This run uses the IHP SG13G2 PDK with a modified .lib file. The gates' delay, capacitance and power values were changed, so the results differ from those of the original IHP SG13G2. The other PDK files (.lef, .gds, wire RC) are unchanged.

[src/rtl/mem_bus_arbiter.sv]
// Round-robin arbiter that merges several bus masters onto the single memory port.
// Optional ARB_TIMEOUT_EN adds a BUSY-state watchdog that releases the bus after TIMEOUT cycles.
module mem_bus_arbiter #(
  parameter int unsigned N_MASTERS = 3,
  parameter int unsigned ADDR_W    = 16,
  parameter int unsigned DATA_W    = 16,
  parameter int unsigned TIMEOUT   = 255
) (
  input  logic                          clk,
  input  logic                          reset,
  input  logic [N_MASTERS-1:0]          m_request,
  input  logic [N_MASTERS-1:0]          m_mode,
  input  logic [N_MASTERS*ADDR_W-1:0]   m_locator,
  input  logic [N_MASTERS*DATA_W-1:0]   m_write,
  output logic [N_MASTERS-1:0]          m_response,
  output logic [N_MASTERS-1:0]          grant,
  output logic                          mem_request,
  output logic                          mem_mode,
  output logic [ADDR_W-1:0]             mem_locator,
  output logic [DATA_W-1:0]             mem_write,
  input  logic                          mem_response,
  output logic                          timeout_err
);

  localparam int unsigned IdxW = (N_MASTERS > 1) ? $clog2(N_MASTERS) : 1;

  typedef enum logic [1:0] {StIdle, StBusy, StRelease} state_e;

  state_e               state_q, state_d;
  logic [N_MASTERS-1:0] grant_q, grant_d;
  // last_q doubles as the owner index while BUSY/RELEASE, since it only moves on a grant.
  logic [IdxW-1:0]      last_q, last_d;

  logic                 hit;
  logic [IdxW-1:0]      pick;
  logic                 expire;
  logic                 suppress_rsp;

  always_comb begin
    int unsigned cand;
    hit  = 1'b0;
    pick = last_q;
    cand = 0;
    for (int unsigned k = 1; k <= N_MASTERS; k++) begin
      cand = (int'(last_q) + k) % N_MASTERS;
      if (!hit && m_request[cand]) begin
        hit  = 1'b1;
        pick = cand[IdxW-1:0];
      end
    end
  end

  always_comb begin
    state_d = state_q;
    grant_d = grant_q;
    last_d  = last_q;
    unique case (state_q)
      StIdle: begin
        if (hit) begin
          grant_d = N_MASTERS'(1) << pick;
          last_d  = pick;
          state_d = StBusy;
        end
      end
      StBusy: begin
        if (mem_response || expire) state_d = StRelease;
      end
      StRelease: begin
        if (!m_request[last_q]) begin
          grant_d = '0;
          state_d = StIdle;
        end
      end
      default: begin
        grant_d = '0;
        state_d = StIdle;
      end
    endcase
  end

  always_ff @(posedge clk) begin
    if (reset) begin
      state_q <= StIdle;
      grant_q <= '0;
      last_q  <= IdxW'(N_MASTERS - 1);
    end else begin
      state_q <= state_d;
      grant_q <= grant_d;
      last_q  <= last_d;
    end
  end

`ifdef ARB_TIMEOUT_EN
  localparam int unsigned CntW = ($clog2(TIMEOUT + 1) > 8) ? $clog2(TIMEOUT + 1) : 8;

  logic [CntW-1:0] cnt_q;
  logic            tout_q;
  logic            err_q;

  // Counter is held at zero in IDLE, so it is always zero on the first BUSY cycle.
  assign expire = (state_q == StBusy) && !mem_response && (cnt_q == CntW'(TIMEOUT - 1));

  always_ff @(posedge clk) begin
    if (reset) begin
      cnt_q  <= '0;
      tout_q <= 1'b0;
      err_q  <= 1'b0;
    end else begin
      err_q <= expire;
      if (state_q == StIdle) begin
        cnt_q <= '0;
      end else if (state_q == StBusy) begin
        cnt_q <= cnt_q + 1'b1;
      end
      if (expire) begin
        tout_q <= 1'b1;
      end else if (state_q == StIdle) begin
        tout_q <= 1'b0;
      end
    end
  end

  assign suppress_rsp = tout_q;
  assign timeout_err  = err_q && !reset;
`else
  assign expire       = 1'b0;
  assign suppress_rsp = 1'b0;
  assign timeout_err  = 1'b0;
`endif

  // Outputs are gated by reset so nothing leaks out during the reset cycle itself.
  logic busy;
  logic fwd;
  assign busy = (state_q == StBusy) && !reset;
  assign fwd  = !reset && ((state_q == StBusy) || ((state_q == StRelease) && !suppress_rsp));

  always_comb begin
    mem_request = busy;
    mem_mode    = 1'b0;
    mem_locator = '0;
    mem_write   = '0;
    if (busy) begin
      mem_mode    = m_mode[last_q];
      mem_locator = m_locator[last_q*ADDR_W +: ADDR_W];
      mem_write   = m_write[last_q*DATA_W +: DATA_W];
    end
  end

  assign m_response = fwd ? (grant_q & {N_MASTERS{mem_response}}) : '0;
  assign grant      = reset ? '0 : grant_q;

endmodule

[config.mk]
export PLATFORM = ihp-sg13g2
export DESIGN_NAME = mem_bus_arbiter
export DESIGN_NICKNAME = d
export VERILOG_FILES = /design/src/rtl/mem_bus_arbiter.sv
export SDC_FILE = /design/constraint.sdc
export NUM_CORES = 1
export LEC_CHECK = 0
export BUFFER_PORTS_ARGS = -buffer_cell sg13g2_buf_2
export CAP_MARGIN = 20
export CELL_PAD_IN_SITES_DETAIL_PLACEMENT = 0
export CELL_PAD_IN_SITES_GLOBAL_PLACEMENT = 1
export CORE_MARGIN = 20
export CORE_UTILIZATION = 26
export CTS_BUF_LIST = sg13g2_buf_8
export DETAILED_ROUTE_END_ITERATION = 16
export LIB_FILES = /design/modified/sg13g2_stdcell_typ_1p20V_25C.lib
export MAX_ROUTING_LAYER = Metal4
export PLACE_DENSITY_LB_ADDON = 0.1
export SETUP_SLACK_MARGIN = 0.02
export SLEW_MARGIN = 20
export SYNTH_ARGS = -nofsm -noshare
export SYNTH_HDL_FRONTEND = slang
export SYNTH_SLANG_ARGS = --single-unit
export TNS_END_PERCENT = 5
[constraint.sdc]
create_clock -name clk -period 1.9 [get_ports clk]
set_input_delay 0.57 -clock clk [delete_from_list [all_inputs] [get_ports clk]]
set_output_delay 0.57 -clock clk [all_outputs]
set_load 0.01 [all_outputs]
[ihp-sg13g2_excerpts/config.mk]
# Excerpt of ihp-sg13g2/config.mk
# A value set with ?= is a default, which the design's own settings replace.
export DONT_USE_CELLS += \
sg13g2_lgcp_1 \
sg13g2_sighold \
sg13g2_slgcp_1 \
sg13g2_dfrbp_2
export IO_PLACER_V ?= Metal2
export IO_PLACER_H ?= Metal3
export MIN_ROUTING_LAYER    ?= Metal2
export MAX_ROUTING_LAYER    ?= Metal5
[ihp-sg13g2_excerpts/tech.lef]
# Excerpt of ihp-sg13g2/lef/sg13g2_tech.lef
LAYER Metal2
  TYPE ROUTING ;
  DIRECTION VERTICAL ;
  PITCH 0.48 ;
  WIDTH 0.20 ;
END Metal2
LAYER Metal3
  TYPE ROUTING ;
  DIRECTION HORIZONTAL ;
  PITCH 0.42 ;
  WIDTH 0.20 ;
END Metal3
LAYER Metal4
  TYPE ROUTING ;
  DIRECTION VERTICAL ;
  PITCH 0.48 ;
  WIDTH 0.20 ;
END Metal4
LAYER Metal5
  TYPE ROUTING ;
  DIRECTION HORIZONTAL ;
  PITCH 0.42 ;
  WIDTH 0.20 ;
END Metal5
# Excerpt of ihp-sg13g2/lef/sg13g2_stdcell.lef
SITE CoreSite
  CLASS CORE ;
  SIZE 0.48 BY 3.78 ;
END CoreSite
[ihp-sg13g2_excerpts/setRC.tcl]
# Excerpt of ihp-sg13g2/setRC.tcl
# Resistance in kohm and capacitance in pF, per um of wire. Final timing uses extracted values instead.
set_layer_rc -layer Metal2 -resistance 2.53519E-03 -capacitance 1.69121E-04
set_layer_rc -layer Metal3 -resistance 1.54329E-03 -capacitance 1.82832E-04
set_layer_rc -layer Metal4 -resistance 6.31424E-04 -capacitance 1.66454E-04
set_layer_rc -layer Metal5 -resistance 6.84051E-04 -capacitance 8.57431E-05
set_wire_rc -signal -resistance 2.07259E-03 -capacitance 1.73072E-04
set_wire_rc -clock -resistance 2.48603E-03 -capacitance 1.44812E-04
[ihp-sg13g2_excerpts/modified/cells.lib]
/* Modified .lib (not the original IHP SG13G2 values) */
/* An excerpt, not the whole library; the values are the modified ones that the flow read. Cells:
   for some kinds of gate, the type with the most total area after synthesis (run 1). It also covers
   part of the worst setup path after layout (run 1). Some of that path's arcs have their delay
   table, with only the index points near the path's slews and loads. Further tables are examples,
   with their first few index points only. Everything else is left out. */
/* /design/modified/sg13g2_stdcell_typ_1p20V_25C.lib (modified) */
library (sg13g2_stdcell_typ_1p20V_25C) {
  delay_model : table_lookup;
  capacitive_load_unit (1,pf);
  leakage_power_unit : "1pW";
  time_unit : "1ns";
  voltage_unit : "1V";
  nom_voltage : 1.2;
  power_lut_template (POWER_7x7ds1) {
    variable_1 : input_transition_time;
    variable_2 : total_output_net_capacitance;
  }
  lu_table_template (TIMING_DELAY_7x7ds1) {
    variable_1 : input_net_transition;
    variable_2 : total_output_net_capacitance;
  }
  power_lut_template (passive_POWER_7x1ds1) {
    variable_1 : input_transition_time;
  }
  cell (sg13g2_a22oi_1) {
    area : 10.8486;
    cell_leakage_power : 115.258;
    pin (Y) {
      direction : "output";
      function : "!((A1*A2)+(B1*B2))";
      max_capacitance : 0.3;
      timing () {
        related_pin : "A1";
        timing_sense : negative_unate;
        timing_type : combinational;
        cell_rise (TIMING_DELAY_7x7ds1) {
          index_1 ("0.0186, 0.0966, 0.174");
          index_2 ("0.001, 0.0234");
          values ( \
            "0.05029, 0.172562", \
            "0.076286, 0.203536", \
            "0.091745, 0.229318" \
          );
        }
      }
      internal_power () {
        related_pin : "B2";
        rise_power (POWER_7x7ds1) {
          index_1 ("0.0186, 0.0966");
          index_2 ("0.001, 0.0234");
          values ( \
            "0.0021409, 0.00234306", \
            "0.00192181, 0.00215598" \
          );
        }
      }
    }
    pin (A1) {
      direction : "input";
      capacitance : 0.00232771;
    }
    pin (A2) {
      direction : "input";
      capacitance : 0.00232177;
    }
    pin (B1) {
      direction : "input";
      capacitance : 0.0022784;
    }
    pin (B2) {
      direction : "input";
      capacitance : 0.00226154;
    }
  }
  cell (sg13g2_and3_1) {
    area : 12.7008;
    cell_leakage_power : 181.861;
    pin (X) {
      direction : "output";
      function : "(A*B*C)";
      max_capacitance : 0.3;
      timing () {
        related_pin : "A";
        timing_sense : positive_unate;
        timing_type : combinational;
        cell_rise (TIMING_DELAY_7x7ds1) {
          index_1 ("0.0186, 0.0966, 0.174");
          index_2 ("0.001, 0.0234, 0.039");
          values ( \
            "0.115073, 0.21185, 0.268123", \
            "0.155776, 0.253207, 0.309848", \
            "0.185407, 0.284803, 0.341472" \
          );
        }
      }
    }
    pin (A) {
      direction : "input";
      capacitance : 0.00243429;
    }
    pin (B) {
      direction : "input";
      capacitance : 0.00241383;
    }
    pin (C) {
      direction : "input";
      capacitance : 0.00242158;
    }
  }
  cell (sg13g2_buf_2) {
    area : 9.072;
    cell_leakage_power : 154.313;
    pin (X) {
      direction : "output";
      function : "A";
      max_capacitance : 0.6;
      timing () {
        related_pin : "A";
        timing_sense : positive_unate;
        timing_type : combinational;
        cell_fall (TIMING_DELAY_7x7ds1) {
          index_1 ("0.0186, 0.0966, 0.174");
          index_2 ("0.001, 0.0468");
          values ( \
            "0.0842458, 0.169144", \
            "0.134314, 0.221006", \
            "0.167231, 0.256552" \
          );
        }
      }
    }
    pin (A) {
      direction : "input";
      capacitance : 0.00209541;
    }
  }
  cell (sg13g2_dfrbpq_1) {
    area : 48.9888;
    cell_leakage_power : 541.147;
    pin (Q) {
      direction : "output";
      function : "IQ";
      max_capacitance : 0.3;
      timing () {
        related_pin : "CLK";
        timing_sense : non_unate;
        timing_type : rising_edge;
        cell_rise (TIMING_DELAY_7x7ds1) {
          index_1 ("0.0186, 0.0966, 0.174");
          index_2 ("0.001, 0.0234");
          values ( \
            "0.246973, 0.350058", \
            "0.306335, 0.410329", \
            "0.346892, 0.450695" \
          );
        }
      }
    }
    pin (CLK) {
      direction : "input";
      capacitance : 0.0025758;
      internal_power () {
        rise_power (passive_POWER_7x1ds1) {
          index_1 ("0.0186, 0.0966, 0.174");
          values ( \
            "0.0112677, 0.0108737, 0.0109006" \
          );
        }
      }
    }
    pin (D) {
      direction : "input";
      capacitance : 0.00132025;
    }
    pin (RESET_B) {
      direction : "input";
      capacitance : 0.00473059;
    }
    ff (IQ,IQN) {
      clear : "RESET_B'";
      clocked_on : "CLK";
      next_state : "D";
    }
  }
  cell (sg13g2_inv_1) {
    area : 5.4432;
    cell_leakage_power : 64.2633;
    pin (Y) {
      direction : "output";
      function : "!(A)";
      max_capacitance : 0.3;
    }
    pin (A) {
      direction : "input";
      capacitance : 0.00255203;
    }
  }
  cell (sg13g2_inv_8) {
    area : 18.144;
    pin (Y) {
      direction : "output";
      function : "!(A)";
      max_capacitance : 2.4;
      timing () {
        related_pin : "A";
        timing_sense : negative_unate;
        timing_type : combinational;
        cell_rise (TIMING_DELAY_7x7ds1) {
          index_1 ("0.0186, 0.0966, 0.174");
          index_2 ("0.001, 0.1872");
          values ( \
            "0.0204146, 0.105785", \
            "0.037562, 0.158769", \
            "0.0457541, 0.200829" \
          );
        }
      }
    }
    pin (A) {
      direction : "input";
      capacitance : 0.0199811;
    }
  }
  cell (sg13g2_mux2_1) {
    area : 18.144;
    cell_leakage_power : 211.852;
    pin (X) {
      direction : "output";
      function : "(!S*A0)+(S*A1)";
      max_capacitance : 0.3;
      timing () {
        related_pin : "A0";
        timing_sense : positive_unate;
        timing_type : combinational;
        cell_rise (TIMING_DELAY_7x7ds1) {
          index_1 ("0.0186, 0.0966, 0.174");
          index_2 ("0.001, 0.0234");
          values ( \
            "0.0886492, 0.167891", \
            "0.128499, 0.208114", \
            "0.155616, 0.236233" \
          );
        }
      }
      internal_power () {
        related_pin : "S";
        rise_power (POWER_7x7ds1) {
          index_1 ("0.0186, 0.0966, 0.174");
          index_2 ("0.001, 0.0234, 0.039");
          values ( \
            "0.00644451, 0.00671473, 0.00673426", \
            "0.00637966, 0.00663618, 0.00667764", \
            "0.0063575, 0.00656376, 0.00660749" \
          );
        }
      }
    }
    pin (A0) {
      direction : "input";
      capacitance : 0.00244688;
    }
    pin (A1) {
      direction : "input";
      capacitance : 0.00253846;
    }
    pin (S) {
      direction : "input";
      capacitance : 0.00444427;
    }
  }
  cell (sg13g2_nand2b_1) {
    area : 9.072;
    cell_leakage_power : 192.927;
    pin (Y) {
      direction : "output";
      function : "!(!A_N*B)";
      max_capacitance : 0.3;
    }
    pin (A_N) {
      direction : "input";
      capacitance : 0.0019507;
    }
    pin (B) {
      direction : "input";
      capacitance : 0.00263207;
    }
  }
  cell (sg13g2_nand3_1) {
    area : 9.072;
    pin (Y) {
      direction : "output";
      function : "!(A*B*C)";
      max_capacitance : 0.3;
      timing () {
        related_pin : "C";
        timing_sense : negative_unate;
        timing_type : combinational;
        cell_fall (TIMING_DELAY_7x7ds1) {
          index_1 ("0.0186, 0.0966");
          index_2 ("0.001, 0.0234");
          values ( \
            "0.0834406, 0.281069", \
            "0.121024, 0.326694" \
          );
        }
      }
    }
    pin (A) {
      direction : "input";
      capacitance : 0.0025054;
    }
    pin (B) {
      direction : "input";
      capacitance : 0.00261826;
    }
    pin (C) {
      direction : "input";
      capacitance : 0.00259188;
    }
  }
  cell (sg13g2_nor2_1) {
    area : 7.2576;
    cell_leakage_power : 129.361;
    pin (Y) {
      direction : "output";
      function : "!(A+B)";
      max_capacitance : 0.3;
      timing () {
        related_pin : "A";
        timing_sense : negative_unate;
        timing_type : combinational;
        cell_rise (TIMING_DELAY_7x7ds1) {
          index_1 ("0.0186, 0.0966");
          index_2 ("0.001, 0.0234");
          values ( \
            "0.0742478, 0.306063", \
            "0.116131, 0.361151" \
          );
        }
      }
    }
    pin (A) {
      direction : "input";
      capacitance : 0.00231092;
    }
    pin (B) {
      direction : "input";
      capacitance : 0.00221849;
    }
  }
  cell (sg13g2_o21ai_1) {
    area : 9.072;
    cell_leakage_power : 131.706;
    pin (Y) {
      direction : "output";
      function : "!((A1+A2)*B1)";
      max_capacitance : 0.3;
      timing () {
        related_pin : "A1";
        timing_sense : negative_unate;
        timing_type : combinational;
        cell_rise (TIMING_DELAY_7x7ds1) {
          index_1 ("0.0186, 0.0966, 0.174");
          index_2 ("0.001, 0.0234, 0.039");
          values ( \
            "0.0621626, 0.207973, 0.307815", \
            "0.0886739, 0.23811, 0.338215", \
            "0.105912, 0.263901, 0.364373" \
          );
        }
      }
    }
    pin (A1) {
      direction : "input";
      capacitance : 0.0034727;
    }
    pin (A2) {
      direction : "input";
      capacitance : 0.00344082;
    }
    pin (B1) {
      direction : "input";
      capacitance : 0.00330592;
    }
  }
  cell (sg13g2_or2_1) {
    area : 9.072;
    cell_leakage_power : 117.193;
    pin (X) {
      direction : "output";
      function : "(A+B)";
      max_capacitance : 0.3;
      timing () {
        related_pin : "A";
        timing_sense : positive_unate;
        timing_type : combinational;
        cell_rise (TIMING_DELAY_7x7ds1) {
          index_1 ("0.0186, 0.0966, 0.174");
          index_2 ("0.001, 0.0234, 0.039");
          values ( \
            "0.0896231, 0.194522, 0.263581", \
            "0.148713, 0.254445, 0.323587", \
            "0.18682, 0.293934, 0.363011" \
          );
        }
      }
    }
    pin (A) {
      direction : "input";
      capacitance : 0.00209844;
    }
    pin (B) {
      direction : "input";
      capacitance : 0.00195255;
    }
  }
  cell (sg13g2_tiehi) {
    area : 7.2576;
    cell_leakage_power : 67.3567;
    pin (L_HI) {
      direction : "output";
      function : "1";
    }
  }
  cell (sg13g2_xor2_1) {
    area : 14.5152;
    cell_leakage_power : 264.288;
    pin (X) {
      direction : "output";
      function : "(A^B)";
      max_capacitance : 0.3;
      timing () {
        related_pin : "A";
        timing_sense : non_unate;
        timing_type : combinational;
        cell_rise (TIMING_DELAY_7x7ds1) {
          index_1 ("0.0186, 0.0966");
          index_2 ("0.001, 0.0234");
          values ( \
            "0.0622498, 0.202107", \
            "0.09258, 0.237193" \
          );
        }
      }
    }
    pin (A) {
      direction : "input";
      capacitance : 0.0063198;
    }
    pin (B) {
      direction : "input";
      capacitance : 0.00564917;
    }
  }
}
(results with the modified .lib)
Cells and area after synthesis (run 1), for the excerpt's cell types
{ "synth_cell_usage": {"columns": ["cell", "n", "total_area_um2"], "rows": [
  ["mux2_1", 35, 635.0],
  ["a22oi_1", 36, 390.5],
  ["dfrbpq_1", 7, 342.9],
  ["nor2_1", 35, 254.0],
  ["buf_2", 12, 108.9],
  ["nand2b_1", 5, 45.4],
  ["and3_1", 3, 38.1],
  ["nand3_1", 4, 36.3],
  ["o21ai_1", 4, 36.3],
  ["inv_1", 3, 16.3],
  ["xor2_1", 1, 14.5],
  ["or2_1", 1, 9.1],
  ["tiehi", 1, 7.3],
  ["types not in the excerpt (16)", 29, 295.7],
  ["total", 176, 2230.4]
]} }

Slew, load and delay along the final worst setup path (run 1)
Extracted parasitics: loads include the wires, and delays are computed at the effective capacitance, not at the whole load.
{ "layout_launch": {"kind": "input to output", "input_arrival_ns": 0.5700} }
{ "layout_arcs": {"columns": ["cell", "pins", "edges", "wire_delay_in_ns", "in_slew_ns", "fanout", "load_pF", "cell_delay_ns"], "rows": [
  ["buf_16", "A -> X", "fall -> fall", 0.0002, 0.0004, 2, 0.0234, 0.0806],
  ["inv_8", "A -> Y", "fall -> rise", 0.0003, 0.0272, 2, 0.0104, 0.0268],
  ["nand3_1", "C -> Y", "rise -> fall", 0.0002, 0.0183, 2, 0.0108, 0.1700],
  ["buf_8", "A -> X", "fall -> fall", 0.0001, 0.1669, 7, 0.0396, 0.1886],
  ["buf_2", "A -> X", "fall -> fall", 0.0011, 0.0481, 2, 0.0109, 0.1216],
  ["nor2_1", "A -> Y", "fall -> rise", 0.0001, 0.0413, 1, 0.0031, 0.1089],
  ["buf_2", "A -> X", "rise -> rise", 0.0000, 0.0918, 1, 0.0166, 0.1591]
]} }
{ "layout_path_end": {"arrival_ns": 1.4279, "required_ns": 1.3300, "slack_ns": -0.0979} }

(results with the modified .lib)
==> results of run 1 <==
## synth_stat cells
master,n,share of area [%]
nor2_2,1,0.49
nand2b_1,5,2.0
buf_8,1,1.1
and2_1,1,0.41
buf_1,4,1.3
nand3_1,4,1.6
dfrbpq_1,7,15
buf_4,1,0.65
xor2_1,1,0.65
nor3_1,1,0.41
and3_1,3,1.7
nor2b_1,6,2.4
inv_2,1,0.33
nor4_1,1,0.49
a21oi_1,2,0.81
tiehi,1,0.33
and4_1,1,0.65
a22oi_1,36,18
or2_1,1,0.41
tielo,1,0.33
nor3_2,2,1.5
nand3b_1,1,0.57
nand2_1,4,1.3
mux2_1,35,28
nor2_1,35,11
buf_2,12,4.9
inv_1,3,0.73
o21ai_1,4,1.6
nor2b_2,1,0.57
## metrics by stage
step | power (W) | utilization, %
floorplan | 0.000429 | -
global placement | 0.000577 | 45.6
detailed placement | 0.000574 | 45.6
CTS | 0.000790 | 50.3
global route | 0.000847 | 50.7
finish | 0.000798 | 50.7
## sequential cells by signal (all words and copies together) (netlist names)
| register | flops |
|---|---|
| last_q | 2 |
| state_q | 2 |
| grant_q | 3 |
## cell type report
type,count,area (sq um)
tie cells,8,58.1
clock buffers,3,70.8
inverters,4,34.5
clock inverters,1,5.44
repair buffers,181,1770
multi-input cells,145,1790
flip-flops and latches,7,345
fillers,504,3950
## cell families after synthesis
group,after synthesis
AND/OR/NAND/NOR,67
AO/OA/AOI/OAI,42
multiplexers,35
buffers and inverters,22
flip-flops,7
other,2
XOR/XNOR,1
## where the power goes
part | internal [W] | total, W | switching [W]
logic | 0.000231 | 0.000410 | 0.000179
registers | 0.000221 | 0.000226 | 0.00000529
clock network | 0.000120 | 0.000162 | 0.0000423
## per-layer routing
| metal | track usage (%) | up-vias | wire [microns] |
|---|---|---|---|
| Metal5 | - | - | 0 |
| Metal3 | 11.2 | 14 | 4320 |
| Metal4 | 0 | 0 | 31 |
| Metal1 | - | 981 | - |
| Metal2 | 16.8 | 807 | 4950 |
## timing repair
| action | CTS | global route |
|---|---|---|
| pin swaps | 18 | 3 |
| endpoints found under the setup margin | 35 | 37 |
| resized for setup | 53 | 10 |
| setup buffers | 4 | 0 |
| hold buffers | 0 | 0 |
## worst reg2reg max path: stages (launching register included)
cell and delay, ps:
dfrbpq_2 350, buf_1 180, buf_1 220, nand3b_1 170
nand3_1 180, nand3_1 110, nor2b_1 190
## worst paths after layout
kind	start	slack, ps	to
max	reset	-100	mem_write[5]
min	grant_q[2]	440	grant_q[2]
max reg2reg	last_q[0]	290	last_q[0]
min reg2reg	grant_q[2]	440	grant_q[2]
==> results_dict.tcl, run 1 <==
set metrics [dict create \
    die_area_sq_mm 0.0176 \
    p_leak_nw 304 \
    instances_no_fill 349 \
    num_rows 23 \
    tightest_slew_ps 282 \
    final_nets 455 \
    min_path_cells 2 \
    place_area_sq_mm 0.00365 \
    firstDrtPassIters 4 \
    die_w_microns 133 \
    synth_cells 176 \
    ios 146 \
    wl_per_cell_microns 26.7 \
    taps 0 \
    finalHoldViolations 0 \
    cp_num_cells 7 \
    syn2layout_area_growth_pct 82.2 \
    h-tree-depth 1 \
    slew_headroom_pct 88.7 \
    status "complete, but fails checks" \
    rsz0062_at_grt "yes" \
    design_area_sq_mm 0.00407 \
    finClkSkew_ps 0.205 \
    drt_first_iter_violations 76 \
    syn_area_sq_mm 0.00223 \
    crit_top_cell "buf_2" \
    dp_hpwl_microns 8170 \
    drv_cap 0 \
    drive_gt1_share_pct 58.7 \
    cts_buffer_depth 2 \
    fanout_violations 0 \
    reg2reg_depth 6 \
    setup_violations 33 \
    hold_class "flip-flop to flip-flop" \
    end_kind "output port" \
    period_share_pct 105 \
    num_antenna_cells 0 \
    min_period_ps 2000 \
    dpl.cell_count 341 \
    synth_compound_area_share_pct 20.0 \
    slowest_delay_ps 190 \
    failed_checks "setup timing" \
    yosys.area_share.simple_pct 26.0 \
    cp_cell_sequence "buf_16, inv_8, nand3_1, buf_8, buf_2, nor2_1, buf_2" \
    grt_pass1_wl_microns 13300 \
    final_common_cell "buf_2" \
    final_cell_mix "156 x buf_2, 36 x a22oi_1, 35 x mux2_1, 31 x nor2_2, 16 x buf_1" \
    gp_congestion 0.760 \
    clkSlewWorstSetupHoldPaths_ps 30 \
    vias_per_cell 5.16 \
    cp_slowest_cell "buf_8" \
    vdd_drop_max_v 0.00258 \
    cp.required_ps 1330 \
    cts_made_buffers 3 \
    grt-ovfl-total 0 \
    cpLargestDelayFamily "buffers and inverters" \
    synth_mux_area_share_pct 28.5 \
    tns_ps -2160 \
    finalMaxSlewViolations 0 \
    insertion_delay_ps 170 \
    postRouteAntennaNets 0 \
    coreArea_sq_mm 0.00801 \
    cts_tree "done" \
    root_buffer "buf_8" \
    startpoint_type "primary input" \
    drcViolationCount 0 \
    antenna_found_initial 0 \
    cts.sinks 7 \
    initial_core_util_pct 27.9 \
    power_density_mw_per_mm2 196 \
    first_global_vias 1897 \
    synth_cell_types 29 \
    max_freq_mhz 501 \
    pre_cts_ws_ps -176 \
    routed_wl_microns 9300 \
    cp_max_fo 7 \
    synth_xor_area_share_pct 0.651 \
    arrival_ps 1430 \
    die_y_microns 133 \
    seq_area_frac_synth_pct 15.4 \
    numPortBuffers 144 \
    grtUsageTotal_pct 9.50 \
    synth_comb_area_leader "multiplexers" \
    crit_buf_inv 5 \
    synth_seq_cells 7 \
    fin_ws_ps -97.9 \
    grt_max_degree 9 \
    yosys_warnings 1 \
    num_vias 1802 \
    syn_avg_cell_area_sq_um 12.7 \
    crit_type "primary input to output port" \
    hold_ws_ps 440 \
]
(Power assumes the default switching activity.)
==> run 2: changes to the inputs <==
SETUP_SLACK_MARGIN = default   (was 0.02)
(results with the modified .lib)
==> run 2 against run 1 <==
Net effect: the flow still finishes with violations (setup timing); utilization is 0.29 points lower; worst setup slack is essentially flat; largest power group unchanged; via count rose by 0.17%; sequential share of layout area is essentially flat; sequential power is essentially flat; power down 1.3%; critical endpoint unchanged; cell count stayed put.
==> results_dict.tcl, run 2 (synthesized netlist as in run 1, its figures left out) <==
set metrics [dict create \
    use_metal2_pct 16.7 \
    period_share_pct 105 \
    end_kind "output port" \
    max_freq_mhz 501 \
    drcViolationCount 0 \
    min_period_ps 2000 \
    die_y_microns 133 \
    vdd_drop_max_v 0.00258 \
    cp.required_ps 1330 \
    root_buffer "buf_8" \
    finClkSkew_ps 0.221 \
    finalHoldViolations 0 \
    die_area_sq_mm 0.0176 \
    metal4_usage_pct 0 \
    fin_util_pct 50.5 \
    fin_ws_ps -97.6 \
    reg.largest.list "grant_q (3), last_q (2), state_q (2)" \
    num_antenna_cells 0 \
    clkSlewWorstSetupHoldPaths_ps 30 \
    grtUsageTotal_pct 9.49 \
    num_rows 23 \
    fanout_violations 0 \
    r2r_slack_ps 290 \
    grt_pass1_wl_microns 13300 \
    gp_congestion 0.760 \
    final_cell_mix "157 x buf_2, 36 x a22oi_1, 35 x mux2_1, 31 x nor2_2, 16 x buf_1" \
    cp_max_fo 7 \
    routed_wl_microns 9310 \
    grt_max_degree 9 \
    setup_violations 33 \
    ios 146 \
    hold_ws_ps 440 \
    initial_core_util_pct 27.9 \
    largest_register "grant_q" \
    cts_made_buffers 3 \
    failed_checks "setup timing" \
    startpoint_type "primary input" \
    postRouteAntennaNets 0 \
    cts.sinks 7 \
    wl_per_cell_microns 26.7 \
    crit_type "primary input to output port" \
    first_global_vias 1897 \
    slew_headroom_pct 88.7 \
    syn2layout_area_growth_pct 81.1 \
    dp_hpwl_microns 8170 \
    p_leak_nw 305 \
    power_density_mw_per_mm2 195 \
    finalMaxSlewViolations 0 \
    arrival_ps 1430 \
    instances_no_fill 349 \
    drv_cap 0 \
    cts_tree "done" \
    final_nets 455 \
    dpl.cell_count 341 \
    taps 0 \
    cp_slowest_cell "buf_8" \
    h-tree-depth 1 \
    drive_gt1_share_pct 58.7 \
    grt.busiest_layer "Metal2" \
    status "complete, but fails checks" \
    pre_cts_ws_ps -176 \
    slowest_delay_ps 190 \
    largest_reg_flops 3 \
    coreArea_sq_mm 0.00801 \
    vias_per_cell 5.17 \
    insertion_delay_ps 170 \
    tns_ps -2160 \
    drt_first_iter_violations 78 \
    numPortBuffers 144 \
    grt_use_metal3_pct 11.2 \
    firstDrtPassIters 4 \
    die_w_microns 133 \
    cp_cell_sequence "buf_16, inv_8, nand3_1, buf_8, buf_2, nor2_1, buf_2" \
    hold_class "flip-flop to flip-flop" \
    final_common_cell "buf_2" \
    cts_hold_buffers 0 \
    tightest_slew_ps 283 \
    num_vias 1805 \
    rsz0062_at_grt "yes" \
    antenna_found_initial 0 \
    cts_buffer_depth 2 \
    grt-ovfl-total 0 \
    crit_top_cell "buf_2" \
]
[run 2: cell types whose count changed in the layout (fill, tap and decap cells not counted)]
cell / delta
buf_8: -2
buf_2: +1
buf_4: +1
[run 2: final cells by class]
cell class	count	area, sq um
fillers	506	3970
multi-input cells	145	1790
repair buffers	181	1740
flip-flops and latches	7	345
clock buffers	3	70.8
tie cells	8	58.1
inverters	4	34.5
clock inverters	1	5.44
[run 2: worst paths after layout]
check                                start      endpoint  depth (start not counted)
worst min-delay path            grant_q[2]    grant_q[2]                          2
worst max-delay path                 reset  mem_write[5]                          7
worst max register to register   last_q[0]     last_q[0]                          6
worst min register to register  grant_q[2]    grant_q[2]                          2
[run 2: power by group]
| part | switching, W | internal [W] | total [W] |
|---|---|---|---|
| registers | 0.00000529 | 0.000221 | 0.000226 |
| clock network | 0.0000422 | 0.000120 | 0.000162 |
| logic | 0.000178 | 0.000222 | 0.000400 |
| total | 0.000225 | 0.000562 | 0.000788 |
[run 2: routing by layer]
metal / up-vias / wire [microns]
Metal1: 981 / -
Metal2: 810 / 4940
Metal3: 14 / 4330
Metal4: 0 / 28
Metal5: - / 0
[run 2: metrics by stage]
stage	cell area, sq um	total power [W]
3_5_place_dp	3650	0.000574
3_3_place_gp	3650	0.000577
5_1_grt	4040	0.000836
2_1_floorplan	2280	0.000429
6_report	4040	0.000788
4_1_cts	4010	0.000784
[run 2: timing repair]
action                                  4_1_cts  5_1_grt
setup buffers                                 4        0
resized for setup                            51       10
pin swaps                                    18        3
endpoints found under the setup margin       34       35
[run 2: worst max-delay path: cells and delay by family]
family / cells / cell delay [ps]
buf+inv: 5 / 580
simple gates: 2 / 280
==> run 3: changes to the inputs <==
clock period = 2 ns   (was 1.9 ns; I/O delays follow)
(results with the modified .lib)
==> run 3 against run 2 <==
Net effect: the flow still finishes with violations (setup timing); sequential share of layout area shrank 0.20 points; flip-flop and latch count unchanged; via count shrank 2.3%; combinational power up 2%; global-route usage rose by 0.089 points; final area is 2.9% higher; sequential power down 5%; clock skew increased by 1.9 ps; hold slack improved by 12 ps; non-clock buffer count is 3 higher; first-iteration DRC count fell by 22%; worst setup slack better by 41 ps; critical endpoint is now mem_write[10].
==> results_dict.tcl, run 3 (synthesized netlist as in run 1, its figures left out) <==
set metrics [dict create \
    numPortBuffers 144 \
    design_area_sq_mm 0.00416 \
    place_area_sq_mm 0.00368 \
    finalHoldViolations 0 \
    cts_tree "done" \
    root_buffer "buf_8" \
    first_global_vias 1921 \
    largest_reg_flops 3 \
    drcViolationCount 0 \
    num_vias 1763 \
    power_density_mw_per_mm2 187 \
    grt-ovfl-total 0 \
    pre_cts_ws_ps -150 \
    crit_buf_inv 5 \
    dp_hpwl_microns 8030 \
    final_common_cell "buf_2" \
    drv_cap 0 \
    grt_max_degree 9 \
    finalMaxSlewViolations 0 \
    clkSlewWorstSetupHoldPaths_ps 30 \
    final_nets 458 \
    end_kind "output port" \
    slew_headroom_pct 89.0 \
    antenna_found_initial 0 \
    cts.sinks 7 \
    cts_buffer_depth 2 \
    reg.largest.list "grant_q (3), last_q (2), state_q (2)" \
    num_antenna_cells 0 \
    min_period_ps 2060 \
    coreArea_sq_mm 0.00801 \
    syn2layout_area_growth_pct 86.4 \
    die_w_microns 133 \
    hold_class "flip-flop to flip-flop" \
    taps 0 \
    gp_congestion 0.757 \
    insertion_delay_ps 170 \
    max_freq_mhz 486 \
    num_rows 23 \
    grtUsageTotal_pct 9.58 \
    vias_per_cell 5.01 \
    die_area_sq_mm 0.0176 \
    initial_core_util_pct 27.9 \
    rsz0062_at_grt "yes" \
    crit_top_cell "buf_8" \
    routed_wl_microns 9320 \
    final_cell_mix "150 x buf_2, 36 x a22oi_1, 35 x mux2_1, 32 x nor2_2, 22 x buf_1" \
    status "complete, but fails checks" \
    failed_checks "setup timing" \
    cp_max_fo 8 \
    fill_cells 507 \
    cpLargestDelayFamily "buffers and inverters" \
    dpl.cell_count 344 \
    cts_made_buffers 3 \
    setup_violations 31 \
    fanout_violations 0 \
    startpoint_type "primary input" \
    slowest_delay_ps 200 \
    postRouteAntennaNets 0 \
    cp_cell_sequence "buf_16, inv_8, nand3_1, buf_8, buf_8, nor2_2, buf_2" \
    finClkSkew_ps 2.07 \
    firstDrtPassIters 3 \
    drive_gt1_share_pct 58.5 \
    drt_first_iter_violations 61 \
    fin_ws_ps -56.4 \
    vdd_drop_max_v 0.00241 \
    largest_register "grant_q" \
    crit_type "primary input to output port" \
    ios 146 \
    grt_pass1_wl_microns 13400 \
    arrival_ps 1460 \
    h-tree-depth 1 \
    tns_ps -850 \
    p_leak_nw 298 \
    cp_slowest_cell "buf_8" \
    die_y_microns 133 \
    instances_no_fill 352 \
    tightest_slew_ps 275 \
    wl_per_cell_microns 26.5 \
    cp.required_ps 1400 \
    period_share_pct 103 \
]
==> run 3: changes by cell type in the layout (fill, tap and decap cells not counted), moves of 2 or more <==
cell     change
buf_1        +6
buf_2        -7
buf_8        +4
nor2b_1      -2
nor2b_2      +2
==> run 3: what timing repair did <==
item                                    CTS  global route
hold endpoints to repair                  0             0
gates resized for setup                  58             9
endpoints found under the setup margin   34            37
setup buffers                             2             2
pin swaps                                27             0
hold buffers                              0             0
==> run 3: per-layer routing <==
metal	global-route usage, %	vias up	routed length [microns]
Metal1	-	988	-
Metal3	11.2	4	4270
Metal5	-	-	0
Metal4	0	0	8
Metal2	17.0	771	5040
==> run 3: layout make-up <==
| cell class | instances | area (sq um) | share of cell area (%) |
|---|---|---|---|
| clock inverters | 1 | 5.44 | 0.131 |
| repair buffers | 184 | 1850 | 44.4 |
| flip-flops and latches | 7 | 347 | 8.33 |
| inverters | 4 | 34.5 | 0.829 |
| tie cells | 8 | 58.1 | 1.40 |
| multi-input cells | 145 | 1800 | 43.2 |
| clock buffers | 3 | 70.8 | 1.70 |
==> run 3: worst reg2reg max path, stage by stage, from the launching register on <==
cell,delay [ps]
dfrbpq_2,330
buf_8,150
buf_1,140
buf_1,220
nand3b_1,170
nand3_1,190
nand3_1,110
nor2b_1,210
==> run 3: power by group <==
part	internal [W]	switching (W)	total, W
Sequential	0.000210	0.00000467	0.000215
Combinational	0.000235	0.000173	0.000408
Clock	0.000114	0.0000399	0.000154
Total	0.000559	0.000217	0.000777
==> run 3: worst paths after layout <==
path	from	to	slack [ps]	cells past startpoint
worst max register to register	last_q[0]	last_q[0]	260	7
worst max-delay path	reset	mem_write[10]	-60	7
worst min-delay path	grant_q[2]	grant_q[2]	450	2
worst min register to register	grant_q[2]	grant_q[2]	450	2
==> run 3: through the flow <==
step	total power [W]	utilization, %	hold slack [ps]
final	0.000777	51.9	452
after global routing	0.000825	51.9	505
after CTS	0.000754	51.0	456
after detailed placement	0.000549	45.9	435
after global placement	0.000552	45.9	436
after floorplan	0.000407	-	392
